==> config.mk <==
export PLATFORM = ihp-sg13g2
export DESIGN_NAME = cdb_arbiter_flat
export DESIGN_NICKNAME = d
export VERILOG_FILES = /design/src/rtl/cdb_arbiter_if.sv /design/src/rtl/cdb_arbiter.sv /design/src/flat_wrapper.sv
export SDC_FILE = /design/constraint.sdc
export NUM_CORES = 1
export LEC_CHECK = 0
export BUFFER_PORTS_ARGS = -buffer_cell sg13g2_buf_2
export CAP_MARGIN = 20
export CORE_MARGIN = 25
export CORE_UTILIZATION = 46
export DETAILED_ROUTE_END_ITERATION = 8
export GPL_TIMING_DRIVEN = 0
export PLACE_DENSITY_LB_ADDON = 0.12
export REMOVE_ABC_BUFFERS = 1
export SLEW_MARGIN = 5
export SYNTH_ARGS = -nofsm -noshare
export SYNTH_HDL_FRONTEND = slang
export SYNTH_SLANG_ARGS = --single-unit
==> constraint.sdc <==
create_clock -name clk -period 1.6 [get_ports clk]
set_clock_uncertainty 0.1 [all_clocks]
set_input_delay 0.24 -clock clk [delete_from_list [all_inputs] [get_ports clk]]
set_output_delay 0.24 -clock clk [all_outputs]
set_load 0.01 [all_outputs]
==> src/rtl/cdb_arbiter_if.sv <==
// Write-back handshake and common data bus signals between functional units
// and the CDB arbiter.
interface cdb_arbiter_if #(
   parameter int unsigned NUM_UNITS = 4,
   parameter int unsigned DATA_W    = 32,
   parameter int unsigned TAG_W     = 4,
   parameter int unsigned SRC_W     = 2
);
   logic [NUM_UNITS-1:0]        require;
   logic [NUM_UNITS*DATA_W-1:0] resultIn;
   logic [NUM_UNITS*TAG_W-1:0]  tagIn;
   logic                        stall;
   logic                        flush;
   logic [NUM_UNITS-1:0]        requireAC;
   logic                        cdbValid;
   logic [DATA_W-1:0]           cdbData;
   logic [TAG_W-1:0]            cdbTag;
   logic [SRC_W-1:0]            cdbSrc;
   logic [15:0]                 cdbCount;

   modport master (
      output require, resultIn, tagIn, stall, flush,
      input  requireAC, cdbValid, cdbData, cdbTag, cdbSrc, cdbCount
   );

   modport slave (
      input  require, resultIn, tagIn, stall, flush,
      output requireAC, cdbValid, cdbData, cdbTag, cdbSrc, cdbCount
   );
endinterface

==> src/rtl/cdb_arbiter.sv <==
// Round-robin write-back arbiter: grants one functional unit per cycle and
// broadcasts its registered result and tag on the CDB for one cycle.
module cdb_arbiter #(
   parameter int unsigned NUM_UNITS = 4,
   parameter int unsigned DATA_W    = 32,
   parameter int unsigned TAG_W     = 4,
   parameter int unsigned SRC_W     = 2
) (
   input logic         clk,
   input logic         nRST,
   cdb_arbiter_if.slave bus
);
   logic [SRC_W-1:0]     ptr;
   logic [SRC_W-1:0]     gidx;
   logic [SRC_W-1:0]     ptr_next;
   int unsigned          gsel;
   logic                 found;
   logic                 grant;
   logic [NUM_UNITS-1:0] req_ac;

   logic                 valid_q;
   logic [DATA_W-1:0]    data_q;
   logic [TAG_W-1:0]     tag_q;
   logic [SRC_W-1:0]     src_q;
   logic [15:0]          count_q;

   // Scan from ptr upward with wraparound; first requester found wins.
   always_comb begin
      int unsigned idx;
      found = 1'b0;
      gsel  = 0;
      for (int unsigned k = 0; k < NUM_UNITS; k++) begin
         idx = int'(ptr) + k;
         if (idx >= NUM_UNITS) idx = idx - NUM_UNITS;
         if (!found && bus.require[idx]) begin
            found = 1'b1;
            gsel  = idx;
         end
      end
   end

   always_comb begin
      gidx   = SRC_W'(gsel);
      grant  = found && !bus.stall && !bus.flush && nRST;
      req_ac = '0;
      if (grant) req_ac[gsel] = 1'b1;
      ptr_next = (gidx == SRC_W'(NUM_UNITS - 1)) ? '0 : gidx + 1'b1;
   end

   always_ff @(posedge clk or negedge nRST) begin
      if (!nRST) begin
         ptr     <= '0;
         valid_q <= 1'b0;
         data_q  <= '0;
         tag_q   <= '0;
         src_q   <= '0;
         count_q <= '0;
      end else if (grant) begin
         ptr     <= ptr_next;
         valid_q <= 1'b1;
         data_q  <= bus.resultIn[gsel*DATA_W +: DATA_W];
         tag_q   <= bus.tagIn[gsel*TAG_W +: TAG_W];
         src_q   <= gidx;
         count_q <= count_q + 16'd1;
      end else begin
         valid_q <= 1'b0;
      end
   end

   assign bus.requireAC = req_ac;
   assign bus.cdbValid  = valid_q;
   assign bus.cdbData   = data_q;
   assign bus.cdbTag    = tag_q;
   assign bus.cdbSrc    = src_q;
   assign bus.cdbCount  = count_q;
endmodule

==> src/flat_wrapper.sv <==
// flat-port wrapper written by rule: the top's interface ports become plain ports
module cdb_arbiter_flat 
#(
   parameter int unsigned NUM_UNITS = 4,
   parameter int unsigned DATA_W    = 32,
   parameter int unsigned TAG_W     = 4,
   parameter int unsigned SRC_W     = 2
)
  (clk, nRST, bus_require, bus_resultIn, bus_tagIn, bus_stall, bus_flush, bus_requireAC, bus_cdbValid, bus_cdbData, bus_cdbTag, bus_cdbSrc, bus_cdbCount);
  cdb_arbiter_if #(.NUM_UNITS(NUM_UNITS), .DATA_W(DATA_W), .TAG_W(TAG_W), .SRC_W(SRC_W)) bus_i ();
  input logic clk;
  input logic nRST;
  input wire logic [$bits(bus_i.require)-1:0] bus_require;
  input wire logic [$bits(bus_i.resultIn)-1:0] bus_resultIn;
  input wire logic [$bits(bus_i.tagIn)-1:0] bus_tagIn;
  input wire logic [$bits(bus_i.stall)-1:0] bus_stall;
  input wire logic [$bits(bus_i.flush)-1:0] bus_flush;
  output wire logic [$bits(bus_i.requireAC)-1:0] bus_requireAC;
  output wire logic [$bits(bus_i.cdbValid)-1:0] bus_cdbValid;
  output wire logic [$bits(bus_i.cdbData)-1:0] bus_cdbData;
  output wire logic [$bits(bus_i.cdbTag)-1:0] bus_cdbTag;
  output wire logic [$bits(bus_i.cdbSrc)-1:0] bus_cdbSrc;
  output wire logic [$bits(bus_i.cdbCount)-1:0] bus_cdbCount;
  assign bus_i.require = bus_require;
  assign bus_i.resultIn = bus_resultIn;
  assign bus_i.tagIn = bus_tagIn;
  assign bus_i.stall = bus_stall;
  assign bus_i.flush = bus_flush;
  assign bus_requireAC = bus_i.requireAC;
  assign bus_cdbValid = bus_i.cdbValid;
  assign bus_cdbData = bus_i.cdbData;
  assign bus_cdbTag = bus_i.cdbTag;
  assign bus_cdbSrc = bus_i.cdbSrc;
  assign bus_cdbCount = bus_i.cdbCount;
  cdb_arbiter #(.NUM_UNITS(NUM_UNITS), .DATA_W(DATA_W), .TAG_W(TAG_W), .SRC_W(SRC_W)) u_core (.clk(clk), .nRST(nRST), .bus(bus_i));
endmodule
* Word level (Yosys, flattened, before mapping) *
Index checks and enable logic that the tools add are counted.

word-level totals
  word-level logic and storage cells = 65
  output and inout bits = 59
  bits of input ports = 152
  flip-flop bits (word level) = 57

cells by class
  muxes and demuxes = 25
  reductions and logical operators = 12
  equal/unequal tests = 1
  magnitude comparators = 10
  $add $sub $neg = 9
  shift operators = 2

operators by type and width
  operator               number
  $mux 32                8
  $lt 32x3->1 const B    5
  $shiftx 128x33->32     1
  $ge 32x3->1 const B    3
  $sub 32x3->32 const B  3
  $shiftx 16x33->4       1
  $ge 32x1->1 const B    1
  $add 16x1->16 const B  1
  $mux 1                 10
  $bmux 1 s2             4
  $logic_and 1x1->1      7
  $add 2x2->3 const B    2
  $logic_not 1->1        5
  $mux 4                 1
  $sub 2x3->4 const B    1
  $add 2x1->3 const B    1
  $ge 2x3->1 const B     1
  $add 2x1->2 const B    1
  $demux 1 s2            1
  $eq 2x2->1 const B     1
  $mux 2                 1

* Logic depth before layout (Yosys ltp) *
Gate-level depths: netlist of run 1.

  word-level depth = 19
  depth in mapped cells = 7
  depth with buffers taken out = 5

* Worst setup path before layout of run 1 *
No wires, ideal clock.

  kind = register to register
  start point = register u_core.count_q[0] (netlist: u_core.bus.cdbCount[0])
  end point = register u_core.count_q[13] (netlist: u_core.bus.cdbCount[13])
  slack = 0.309 ns
  buffers on the path = 1
  stages on the path, launching flop included = 7
  required time = 1.377 ns
  data arrival time = 1.067 ns
  period minus slack after synthesis = 1.291 ns
  setup time = 0.123 ns
  cells stage by stage = dfrbpq_1 -> nand4_1 -> nor4_2 -> and4_1 -> buf_8 -> nand4_1 -> xnor2_1

between the ends
  cells in the longest elaborated chain, start to end = 1

RTL lines
  item                    RTL line           text
  from (decl)             cdb_arbiter.sv:25  logic [15:0] count_q;
  from (signal assigned)  cdb_arbiter.sv:64  count_q <= count_q + 16'd1;
  $add 16x1->16           cdb_arbiter.sv:64

Every way passes these cells.
A chain may end at the register's enable or synchronous reset.

* Worst setup path after layout of run 1 *
  start point = register u_core.ptr[0]
  end point = output port bus_requireAC[3]

between the ends
  cells in the longest elaborated chain, start to end = 19
  elaborated cells on any way between the ends = 46
  classes of those cells = 7 x add/sub; 6 x order compare; 23 x mux; 10 x reduce/logical

RTL lines
  item                                                    RTL line            text
  from (decl)                                             cdb_arbiter.sv:13   logic [SRC_W-1:0] ptr;
  from (signal assigned)                                  cdb_arbiter.sv:59   ptr <= ptr_next;
  branches (longest 18 deep; another with $sub 32x3->32)  --
  $mux 4 *                                                cdb_arbiter.sv:46   if (grant) req_ac[gsel] = 1'b1;
  to (decl)                                               flat_wrapper.sv:18  output wire logic [$bits(bus_i.requireAC)-1:0] bus_requireAC;

Every way passes the cells marked *. The select of a mux whose other input is x is not followed.

==> results of run 1 <==
[registers in the layout, indices dropped and copies added (netlist names)]
register and flops:
u_core.bus.cdbSrc 2, u_core.bus.cdbData 32, u_core.bus.cdbValid 1, u_core.bus.cdbCount 16
u_core.ptr 2, u_core.bus.cdbTag 4
[what timing repair did]
action | 4_1_cts | 5_1_grt
hold buffers | 0 | 0
setup endpoints to repair | 45 | 30
hold endpoints to repair | 0 | 0
gates resized for setup | 35 | 14
pin swaps | 3 | 4
setup buffers | 6 | 5
[area by class of cell]
cell class              count  share of cell area
flip-flops and latches     57               0.333
multi-input cells         131               0.327
repair buffers            249               0.283
clock buffers              17              0.0466
inverters                   6             0.00626
clock inverters             7             0.00453
[through the flow]
stage	TNS (ps)	instances	setup WS (ps)	util	hold WS (ps)
final	0	467	41.4	0.688	45.6
after global routing	-104	467	-41.7	0.688	33.6
after CTS	0	464	3.41	0.679	13.0
after detailed placement	-24030	436	-642	0.628	173
after global placement	-153480	404	-3620	0.609	169
after floorplan	-69890	194	-1740	-	186
[layer usage]
layer   GRT usage  wire (µm)  vias to the layer above
Metal1          -          -                     1406
Metal2      0.210       8940                     1164
Metal3      0.135       7310                       22
Metal4          0        225                        0
Metal5          0          0                        -
[placed cells by master (no fill, tap or decap), drive strengths merged, types with 2 or more instances in the layout]
cell type,instances
nand2b,2
xnor2,13
nor3,5
a21oi,5
and3,3
mux4,36
nand3,5
o21ai,2
mux2,37
a21o,2
xor2,4
nor4,2
buf,266
dfrbpq,57
inv,13
nand4,4
nand2,5
a221oi,2
nor2,2
[report_power, final]
group / switching [W] / internal, W
combinational: 0.000841 / 0.00141
clock: 0.000418 / 0.000764
sequential: 0.000205 / 0.00267
total: 0.00146 / 0.00485
[final timing paths]
path	to	slack (ps)	cells past startpoint
setup / recovery	bus_requireAC[3]	40	7
hold / removal	u_core.bus.cdbData[5]$_DFFE_PN0P_	50	1
setup reg to reg	u_core.bus.cdbData[30]$_DFFE_PN0P_	90	9
hold reg to reg	u_core.bus.cdbCount[15]$_DFFE_PN0P_	180	1
max in group asynchronous	u_core.bus.cdbCount[9]$_DFFE_PN0P_	650	4
min in group clk	u_core.bus.cdbCount[4]$_DFFE_PN0P_	110	4
[worst register-to-register path, delay by kind of cell, from the launching register on]
family	cells	stage delay, ps
DFF	1	200
AOI/OAI and AO/OA	2	310
buffers and inverters	5	410
muxes	2	360
[kinds of logic (layout without fill, tap and decap cells)]
| logic type | count (synthesis) | count (layout) | synth area share |
|---|---|---|---|
| compound gates | 11 | 11 | 0.0204 |
| xor+xnor | 17 | 17 | 0.0427 |
| buf+inv | 23 | 279 | 0.0481 |
| flops | 57 | 57 | 0.484 |
| mux | 73 | 73 | 0.354 |
| simple gates | 30 | 30 | 0.0515 |
==> flow_metrics.py, run 1 <==
metrics = {
    "critical_path": {
        "worstPathArrival_ps": 1220,
        "critical_path_buf_inv_count": 4,
        "crit_required_ps": 1260,
        "crit_chain": "inv_4 > a221oi_1 > o21ai_1 > buf_8 > buf_16 > nor3_1 > buf_2",
        "cp-startpoint": "u_core.ptr[0]$_DFFE_PN0P_",
        "worst_setup_path_end_kind": "primary output",
        "reg2reg_from": "u_core.ptr[0]$_DFFE_PN0P_",
        "cpPeakStageDelay_ps": 200,
        "critPathKind": "reg2out",
        "path_max_fanout": 7,
        "cpMaxStageDelayCell": "dfrbpq_2",
        "cp-start-kind": "register",
        "critical_path.top_delay_family": "buffers and inverters",
    },
    "placed_design": {
        "io_buffers": 210,
        "gp_congestion": 0.616,
        "place_area_um2": 7670,
        "hpwl_um": 14100,
    },
    "clock_tree": {
        "clock_latency_ps": 330,
        "cts_sinks": 57,
        "cts.path.max_buffers": 2,
        "cts-root-buf": "buf_4",
        "numCtsBuffers": 17,
        "cts_htree_levels": 4,
        "path_clk_slew_ps": 30,
        "cts_tree": "built",
    },
    "job": {
        "maxCapViolations": 0,
    },
    "timing": {
        "max-slew-margin-rel": 0.892,
        "period_needed_ps": 1560,
        "fmax_ghz": 0.642,
        "rsz0062_at_grt": "true",
        "worst_slew_pin_slew_ps": 271,
        "setup_viol": 0,
        "period_share": 0.974,
        "finalHoldViolCount": 0,
        "slew_violations": 0,
        "drv_fanout": 1,
    },
    "floorplanning": {
        "die-height_um": 162,
        "start_util": 0.473,
        "rows": 29,
        "die_x_um": 162,
        "ios": 211,
        "nWellTaps": 0,
        "die_area_um2": 26300,
        "core_um2": 12200,
    },
    "route": {
        "wire_per_inst_um": 35.3,
        "firstDrtPassIters": 4,
        "routed_wl_um": 16500,
        "drc_errors": 0,
        "ant_nets": 0,
        "drtIter0Drc": 127,
        "drt-vias-per-instance": 5.55,
        "vias": 2592,
    },
    "finish": {
        "seq_area_um2": 2800,
        "fin_nets": 614,
        "final_area_um2": 8400,
        "nFillCells": 570,
        "diodes": 0,
        "drive_above_1_share": 0.548,
        "syn2layout_area_growth_pct": 45.5,
        "multi_input_area_um2": 2750,
    },
    "synthesis": {
        "syn_inst": 211,
        "syn_avg_cell_area_um2": 27.4,
        "synth.most_common_cell": "dfrbpq_1",
        "ys_seq_area_frac": 0.484,
        "synth_common_cells": "dfrbpq_1 (57), mux2_1 (37), mux4_1 (36)",
        "synth_seq_cells": 57,
        "dominantRegCellSynth": "dfrbpq_1",
        "synth_area_leaders": "dfrbpq_1 (48%), mux4_1 (24%), mux2_1 (12%)",
        "synth_warnings": 1,
        "ys_types": 25,
        "yosysTopAreaCellShare": 0.484,
        "synth_top_area_cell": "dfrbpq_1",
        "syn-cell-area_um2": 5780,
    },
    "worst_hold_path": {
        "hp-class": "in2async",
    },
    "global_route": {
        "grt_remaining_overflow": 0,
        "grt_usage": 0.0843,
        "antenna_found_initial": 0,
        "grt_pass1_wl_um": 23200,
        "grt_pass1_vias": 2945,
        "grt_max_degree": 17,
    },
    "power_and_ir_drop": {
        "p_total_w": 0.00631,
        "p_per_area_nw_per_um2": 751,
        "ir_drop_v": 0.00900,
        "cellLeakagePower_nw": 308,
    },
    "run_status": {
        "run_status": "finished with violations",
        "violations": "max-fanout violations",
    },
}
Note: power is estimated with default switching activity, not from simulation.
==> inputs of run 2 (changes only) <==
--- a/config.mk
+++ b/config.mk
@@ -8,7 +8,7 @@
 export BUFFER_PORTS_ARGS = -buffer_cell sg13g2_buf_2
 export CAP_MARGIN = 20
 export CORE_MARGIN = 25
-export CORE_UTILIZATION = 46
+export CORE_UTILIZATION = 47
 export DETAILED_ROUTE_END_ITERATION = 8
 export GPL_TIMING_DRIVEN = 0
 export PLACE_DENSITY_LB_ADDON = 0.12
==> constraint.sdc (replaced) <==
create_clock -name clk -period 1.8 [get_ports clk]
set_clock_uncertainty 0.1 [all_clocks]
set_input_delay 0.27 -clock clk [delete_from_list [all_inputs] [get_ports clk]]
set_output_delay 0.27 -clock clk [all_outputs]
set_load 0.01 [all_outputs]
==> run 2 against run 1 <==
Net effect: the run still ends with max-fanout violations unresolved; non-clock buffer count decreased by 3; clock power shrank 11%; utilization rose by 1.3 points; flip-flop and latch count unchanged; power is 13% lower; sequential share of layout area increased by 0.80 points; cell area is 2.5% lower; worst hold slack better by 8.4 ps.
==> flow_metrics.py, run 2 (same netlist as run 1, synthesis figures left out) <==
metrics = {
    "clock_tree": {
        "numCtsBuffers": 17,
        "cts_sinks": 57,
        "cts-root-buf": "buf_4",
        "cts.path.max_buffers": 2,
        "path_clk_slew_ps": 30,
        "hold_buffers": 0,
        "cts_htree_levels": 4,
        "clock_latency_ps": 320,
        "cts_tree": "built",
    },
    "route": {
        "ant_nets": 0,
        "drtIter0Drc": 157,
        "wire_per_inst_um": 36.6,
        "drt-metal2-wl_um": 9820,
        "routed_wl_um": 17000,
        "drt-vias-per-instance": 5.71,
        "firstDrtPassIters": 4,
        "drc_errors": 0,
        "metal3WireLength_um": 6990,
        "vias": 2650,
        "wl_metal4_um": 166,
        "top_layer": "Metal4",
    },
    "finish": {
        "fin_nets": 611,
        "final_common_cell": "buf_2",
        "drive_above_1_share": 0.524,
        "largest_reg_flops": 32,
        "diodes": 0,
        "syn2layout_area_growth_pct": 41.9,
        "layout_common_cells": "buf_2 (220), dfrbpq_1 (57), mux2_1 (37)",
    },
    "critical_path": {
        "worst_setup_path_end_kind": "primary output",
        "crit_required_ps": 1430,
        "critPathKind": "reg2out",
        "cp-start-kind": "register",
        "worstPathArrival_ps": 1300,
        "path_max_fanout": 8,
    },
    "timing": {
        "worst_slew_pin_slew_ps": 260,
        "fmax_ghz": 0.599,
        "fin_ws_ps": 130,
        "max-slew-margin-rel": 0.896,
        "finalHoldViolCount": 0,
        "slew_violations": 0,
        "setup_viol": 0,
        "period_needed_ps": 1670,
        "drv_fanout": 1,
        "period_share": 0.928,
        "hold_ws_ps": 54.0,
    },
    "power_and_ir_drop": {
        "cellLeakagePower_nw": 287,
        "p_per_area_nw_per_um2": 670,
        "ir_drop_v": 0.00725,
    },
    "global_route": {
        "grt_max_degree": 17,
        "antenna_found_initial": 0,
        "grt_pass1_wl_um": 24000,
        "grt_remaining_overflow": 0,
        "grt_usage": 0.0883,
        "grt_pass1_vias": 2973,
    },
    "placed_design": {
        "hpwl_um": 14700,
        "gp_congestion": 0.608,
        "dpl_worst_slack_ps": -302,
        "io_buffers": 210,
    },
    "floorplanning": {
        "die-height_um": 161,
        "start_util": 0.494,
        "nWellTaps": 0,
        "die_x_um": 161,
        "rows": 28,
        "core_um2": 11700,
        "ios": 211,
        "die_area_um2": 25900,
    },
    "job": {
        "maxCapViolations": 0,
    },
    "run_status": {
        "run_status": "finished with violations",
        "violations": "max-fanout violations",
    },
    "worst_hold_path": {
        "hp-class": "in2reg",
    },
}
==> run 2: final cells by class <==
class                   count  area (µm²)
multi-input cells         131        2710
fillers                   521        3490
repair buffers            246        2230
inverters                   6        34.5
clock inverters             7        38.1
clock buffers              17         392
flip-flops and latches     57        2790
==> run 2: metal layers <==
layer | global-route usage | vias to the layer above
Metal5 | 0 | -
Metal4 | 0 | 0
Metal3 | 0.130 | 26
Metal2 | 0.235 | 1217
Metal1 | - | 1407
==> run 2: per-stage QoR <==
stage               power (W)  instances  area (µm²)  utilization  TNS (ps)
finish                0.00549        464        8190        0.701         0
global route          0.00577        464        8190        0.701     -12.1
CTS                   0.00551        462        8140        0.697         0
detailed placement    0.00445        436        7670        0.656     -9990
global placement      0.00467        404        7440        0.636   -145210
floorplan             0.00390        194        5530            -    -61680
==> run 2: critical path, stage by stage (launching register included) <==
cell and delay (ps):
dfrbpq_1 180, inv_1 70, a221oi_1 180, o21ai_1 130, buf_2 110, buf_8 90
nor3_1 90, buf_2 120
==> run 2: final timing paths <==
kind	from	end	slack, ps	cells after the start
min in group asynchronous	nRST	u_core.ptr[1]$_DFFE_PN0P_	130	2
min reg2reg	u_core.bus.cdbCount[15]$_DFFE_PN0P_	u_core.bus.cdbCount[15]$_DFFE_PN0P_	180	1
max	u_core.ptr[0]$_DFFE_PN0P_	bus_requireAC[1]	130	7
min	bus_flush	u_core.bus.cdbCount[4]$_DFFE_PN0P_	50	3
max in group asynchronous	nRST	u_core.bus.cdbData[27]$_DFFE_PN0P_	920	4
max reg2reg	u_core.ptr[0]$_DFFE_PN0P_	u_core.bus.cdbData[2]$_DFFE_PN0P_	130	9
==> run 2: timing repair <==
item,CTS,global route
resized for setup,11,10
setup endpoints to repair,25,23
pin swaps,1,1
setup buffers,2,2
==> run 2: report_power, final <==
group          internal (W)  switching (W)  total (W)
Combinational       0.00117       0.000723    0.00189
Sequential          0.00237       0.000182    0.00255
Clock              0.000679       0.000367    0.00105
Total               0.00422        0.00127    0.00549
==> inputs of run 3 (changes only) <==
--- a/config.mk
+++ b/config.mk
@@ -5,6 +5,7 @@
 export SDC_FILE = /design/constraint.sdc
 export NUM_CORES = 1
 export LEC_CHECK = 0
+export ABC_AREA = 1
 export BUFFER_PORTS_ARGS = -buffer_cell sg13g2_buf_2
 export CAP_MARGIN = 20
 export CORE_MARGIN = 25
==> run 3 against run 2 <==
Net effect: the flow finishes with violations (max-fanout violations, negative setup slack); fmax is 17% lower; highest routed layer unchanged; clock power hardly changed; clock-buffer cell count stayed put; die area is 7.1% higher; register-to-register slack worse by 320 ps; combinational power is 110% higher; flip-flop and latch count stayed put; synthesized area is 10% higher; worst hold slack better by 61 ps.
==> flow_metrics.py, run 3 <==
metrics = {
    "timing": {
        "rsz0062_at_grt": "true",
        "period_share": 1.12,
        "slew_violations": 0,
        "fmax_ghz": 0.497,
        "hold_ws_ps": 115,
        "drv_fanout": 1,
        "finalHoldViolCount": 0,
        "worst_slew_pin_slew_ps": 260,
        "max-slew-margin-rel": 0.896,
        "fin_ws_ps": -211,
        "fin_setup_tns_ps": -3310,
        "setup_viol": 28,
        "period_needed_ps": 2010,
    },
    "run_status": {
        "violations": "max-fanout violations, negative setup slack",
        "run_status": "finished with violations",
    },
    "critical_path": {
        "worstPathArrival_ps": 1640,
        "critical_path.top_delay_family": "simple AND/OR/NAND/NOR gates",
        "cpPeakStageDelay_ps": 240,
        "cpMaxStageDelayCell": "dfrbpq_2",
        "crit_required_ps": 1430,
        "cp-start-kind": "register",
        "worst_setup_path_end_kind": "primary output",
        "crit_chain": "xnor2_1 > buf_1 > o21ai_1 > nand2_1 > nand3_1 > nand2_2 > nor2_2 > buf_8 > nand2_2 > inv_2 > buf_8",
        "r2r_slack_ps": -190,
        "critPathKind": "reg2out",
        "critical_path_buf_inv_count": 4,
        "path_max_fanout": 7,
    },
    "placed_design": {
        "place_area_um2": 8310,
        "dpl_worst_slack_ps": -780,
        "io_buffers": 210,
        "gp_congestion": 0.605,
        "hpwl_um": 17100,
        "placedCellCount": 710,
    },
    "synthesis": {
        "synth_warnings": 1,
        "synth_common_cells": "nand2_1 (125), nor2_1 (85), dfrbpq_1 (57)",
        "synth_comb_area_leader": "simple AND/OR/NAND/NOR gates",
        "ys_types": 24,
        "synth_top_area_cell": "dfrbpq_1",
        "yosys.area_share.xor_xnor": 0.0296,
        "syn-cell-area_um2": 6370,
        "synth_compound_area_frac": 0.0655,
        "dominantRegCellSynth": "dfrbpq_1",
        "synthSimpleGateAreaFrac": 0.398,
        "yosysTopAreaCellShare": 0.438,
        "syn_inst": 477,
        "syn_avg_cell_area_um2": 13.4,
        "ys_seq_area_frac": 0.438,
        "synth.most_common_cell": "nand2_1",
        "synth_seq_cells": 57,
        "yosys-mux-area-fraction": 0,
        "synth_area_leaders": "dfrbpq_1 (44%), nand2_1 (14%), nor2_1 (9.7%)",
    },
    "clock_tree": {
        "cts-root-buf": "buf_4",
        "numCtsBuffers": 17,
        "clock_latency_ps": 330,
        "cts.path.max_buffers": 2,
        "cts_tree": "built",
        "path_clk_slew_ps": 30,
        "cts_sinks": 57,
        "cts_htree_levels": 4,
    },
    "finish": {
        "multi_input_area_um2": 3220,
        "diodes": 0,
        "drive_above_1_share": 0.388,
        "nFillCells": 680,
        "largest_reg_flops": 32,
        "seq_area_um2": 2790,
        "layout_common_cells": "buf_2 (218), nand2_1 (118), nor2_1 (78)",
        "final_area_um2": 9380,
        "syn2layout_area_growth_pct": 47.1,
        "fin_nets": 916,
        "final_common_cell": "buf_2",
        "instances_no_fill": 769,
    },
    "floorplanning": {
        "die_area_um2": 27700,
        "rows": 30,
        "die_x_um": 166,
        "nWellTaps": 0,
        "core_um2": 13100,
        "ios": 211,
        "die-height_um": 166,
        "start_util": 0.486,
    },
    "job": {
        "maxCapViolations": 0,
    },
    "power_and_ir_drop": {
        "p_per_area_nw_per_um2": 812,
        "p_sw_w": 0.00278,
        "p_int_w": 0.00483,
        "sw_frac_of_total": 0.365,
        "power_frac_seq": 0.336,
        "p_clk_frac": 0.140,
        "combinationalPowerShare": 0.524,
        "ir_drop_v": 0.0168,
        "cellLeakagePower_nw": 300,
    },
    "worst_hold_path": {
        "hp-class": "in2reg",
    },
    "route": {
        "drt-vias-per-instance": 5.32,
        "drc_errors": 0,
        "wire_per_inst_um": 27.7,
        "drtIter0Drc": 217,
        "vias": 4090,
        "firstDrtPassIters": 4,
        "ant_nets": 0,
        "routed_wl_um": 21300,
    },
    "global_route": {
        "grt_remaining_overflow": 0,
        "grt_pass1_wl_um": 30200,
        "grt_max_degree": 17,
        "antenna_found_initial": 0,
        "grt_pass1_vias": 4095,
        "grt_usage": 0.0990,
    },
}
[run 3: worst min-delay path: cells and delay by family]
family | cells | cell delay [ps]
AND/OR/NAND/NOR | 4 | 160
buffers and inverters | 1 | 50
[run 3: power by group through the flow]
stage               logic (W)  registers [W]  clock network [W]
floorplan             0.00166        0.00263                  0
global placement      0.00251        0.00254                  0
detailed placement    0.00313        0.00256                  0
CTS                   0.00356        0.00256            0.00108
global route          0.00441        0.00260            0.00114
finish                0.00399        0.00256            0.00107
[run 3: layout make-up]
class | count | area share
repair buffers | 294 | 0.300
flip-flops and latches | 57 | 0.298
clock buffers | 17 | 0.0418
clock inverters | 7 | 0.00406
multi-input cells | 375 | 0.343
inverters | 19 | 0.0135
[run 3: path summary, 6_finish.rpt]
kind | cells past startpoint | endpoint | from
max in group asynchronous | 3 | u_core.bus.cdbCount[10]$_DFFE_PN0P_ | nRST
hold / removal | 5 | u_core.bus.cdbData[11]$_DFFE_PN0P_ | bus_resultIn[43]
min in group asynchronous | 2 | u_core.ptr[1]$_DFFE_PN0P_ | nRST
setup reg to reg | 18 | u_core.ptr[1]$_DFFE_PN0P_ | u_core.ptr[0]$_DFFE_PN0P_
hold reg to reg | 1 | u_core.bus.cdbCount[15]$_DFFE_PN0P_ | u_core.bus.cdbCount[15]$_DFFE_PN0P_
setup / recovery | 11 | bus_requireAC[1] | u_core.ptr[0]$_DFFE_PN0P_
[run 3: cells by family after synthesis]
group,Yosys count
xor+xnor,13
simple gates,316
buf+inv,45
flops,57
compound gates,46
[run 3: metrics by stage]
step	util	total power, W
after global routing	0.715	0.00815
after floorplan	-	0.00429
after global placement	0.607	0.00505
final	0.715	0.00761
after CTS	0.690	0.00720
after detailed placement	0.634	0.00569
[run 3: what timing repair did]
action                     CTS  global route
hold buffers                 0             0
pin swaps                    7            17
setup buffers               13            24
setup endpoints to repair   54            42
gates resized for setup     54            27
[run 3: metal layers]
| layer | wire length, µm | share of wire | track usage |
|---|---|---|---|
| Metal5 | 0 | 0 | 0 |
| Metal4 | 631 | 0.030 | 0.000159 |
| Metal3 | 9540 | 0.45 | 0.155 |
| Metal2 | 11100 | 0.52 | 0.251 |
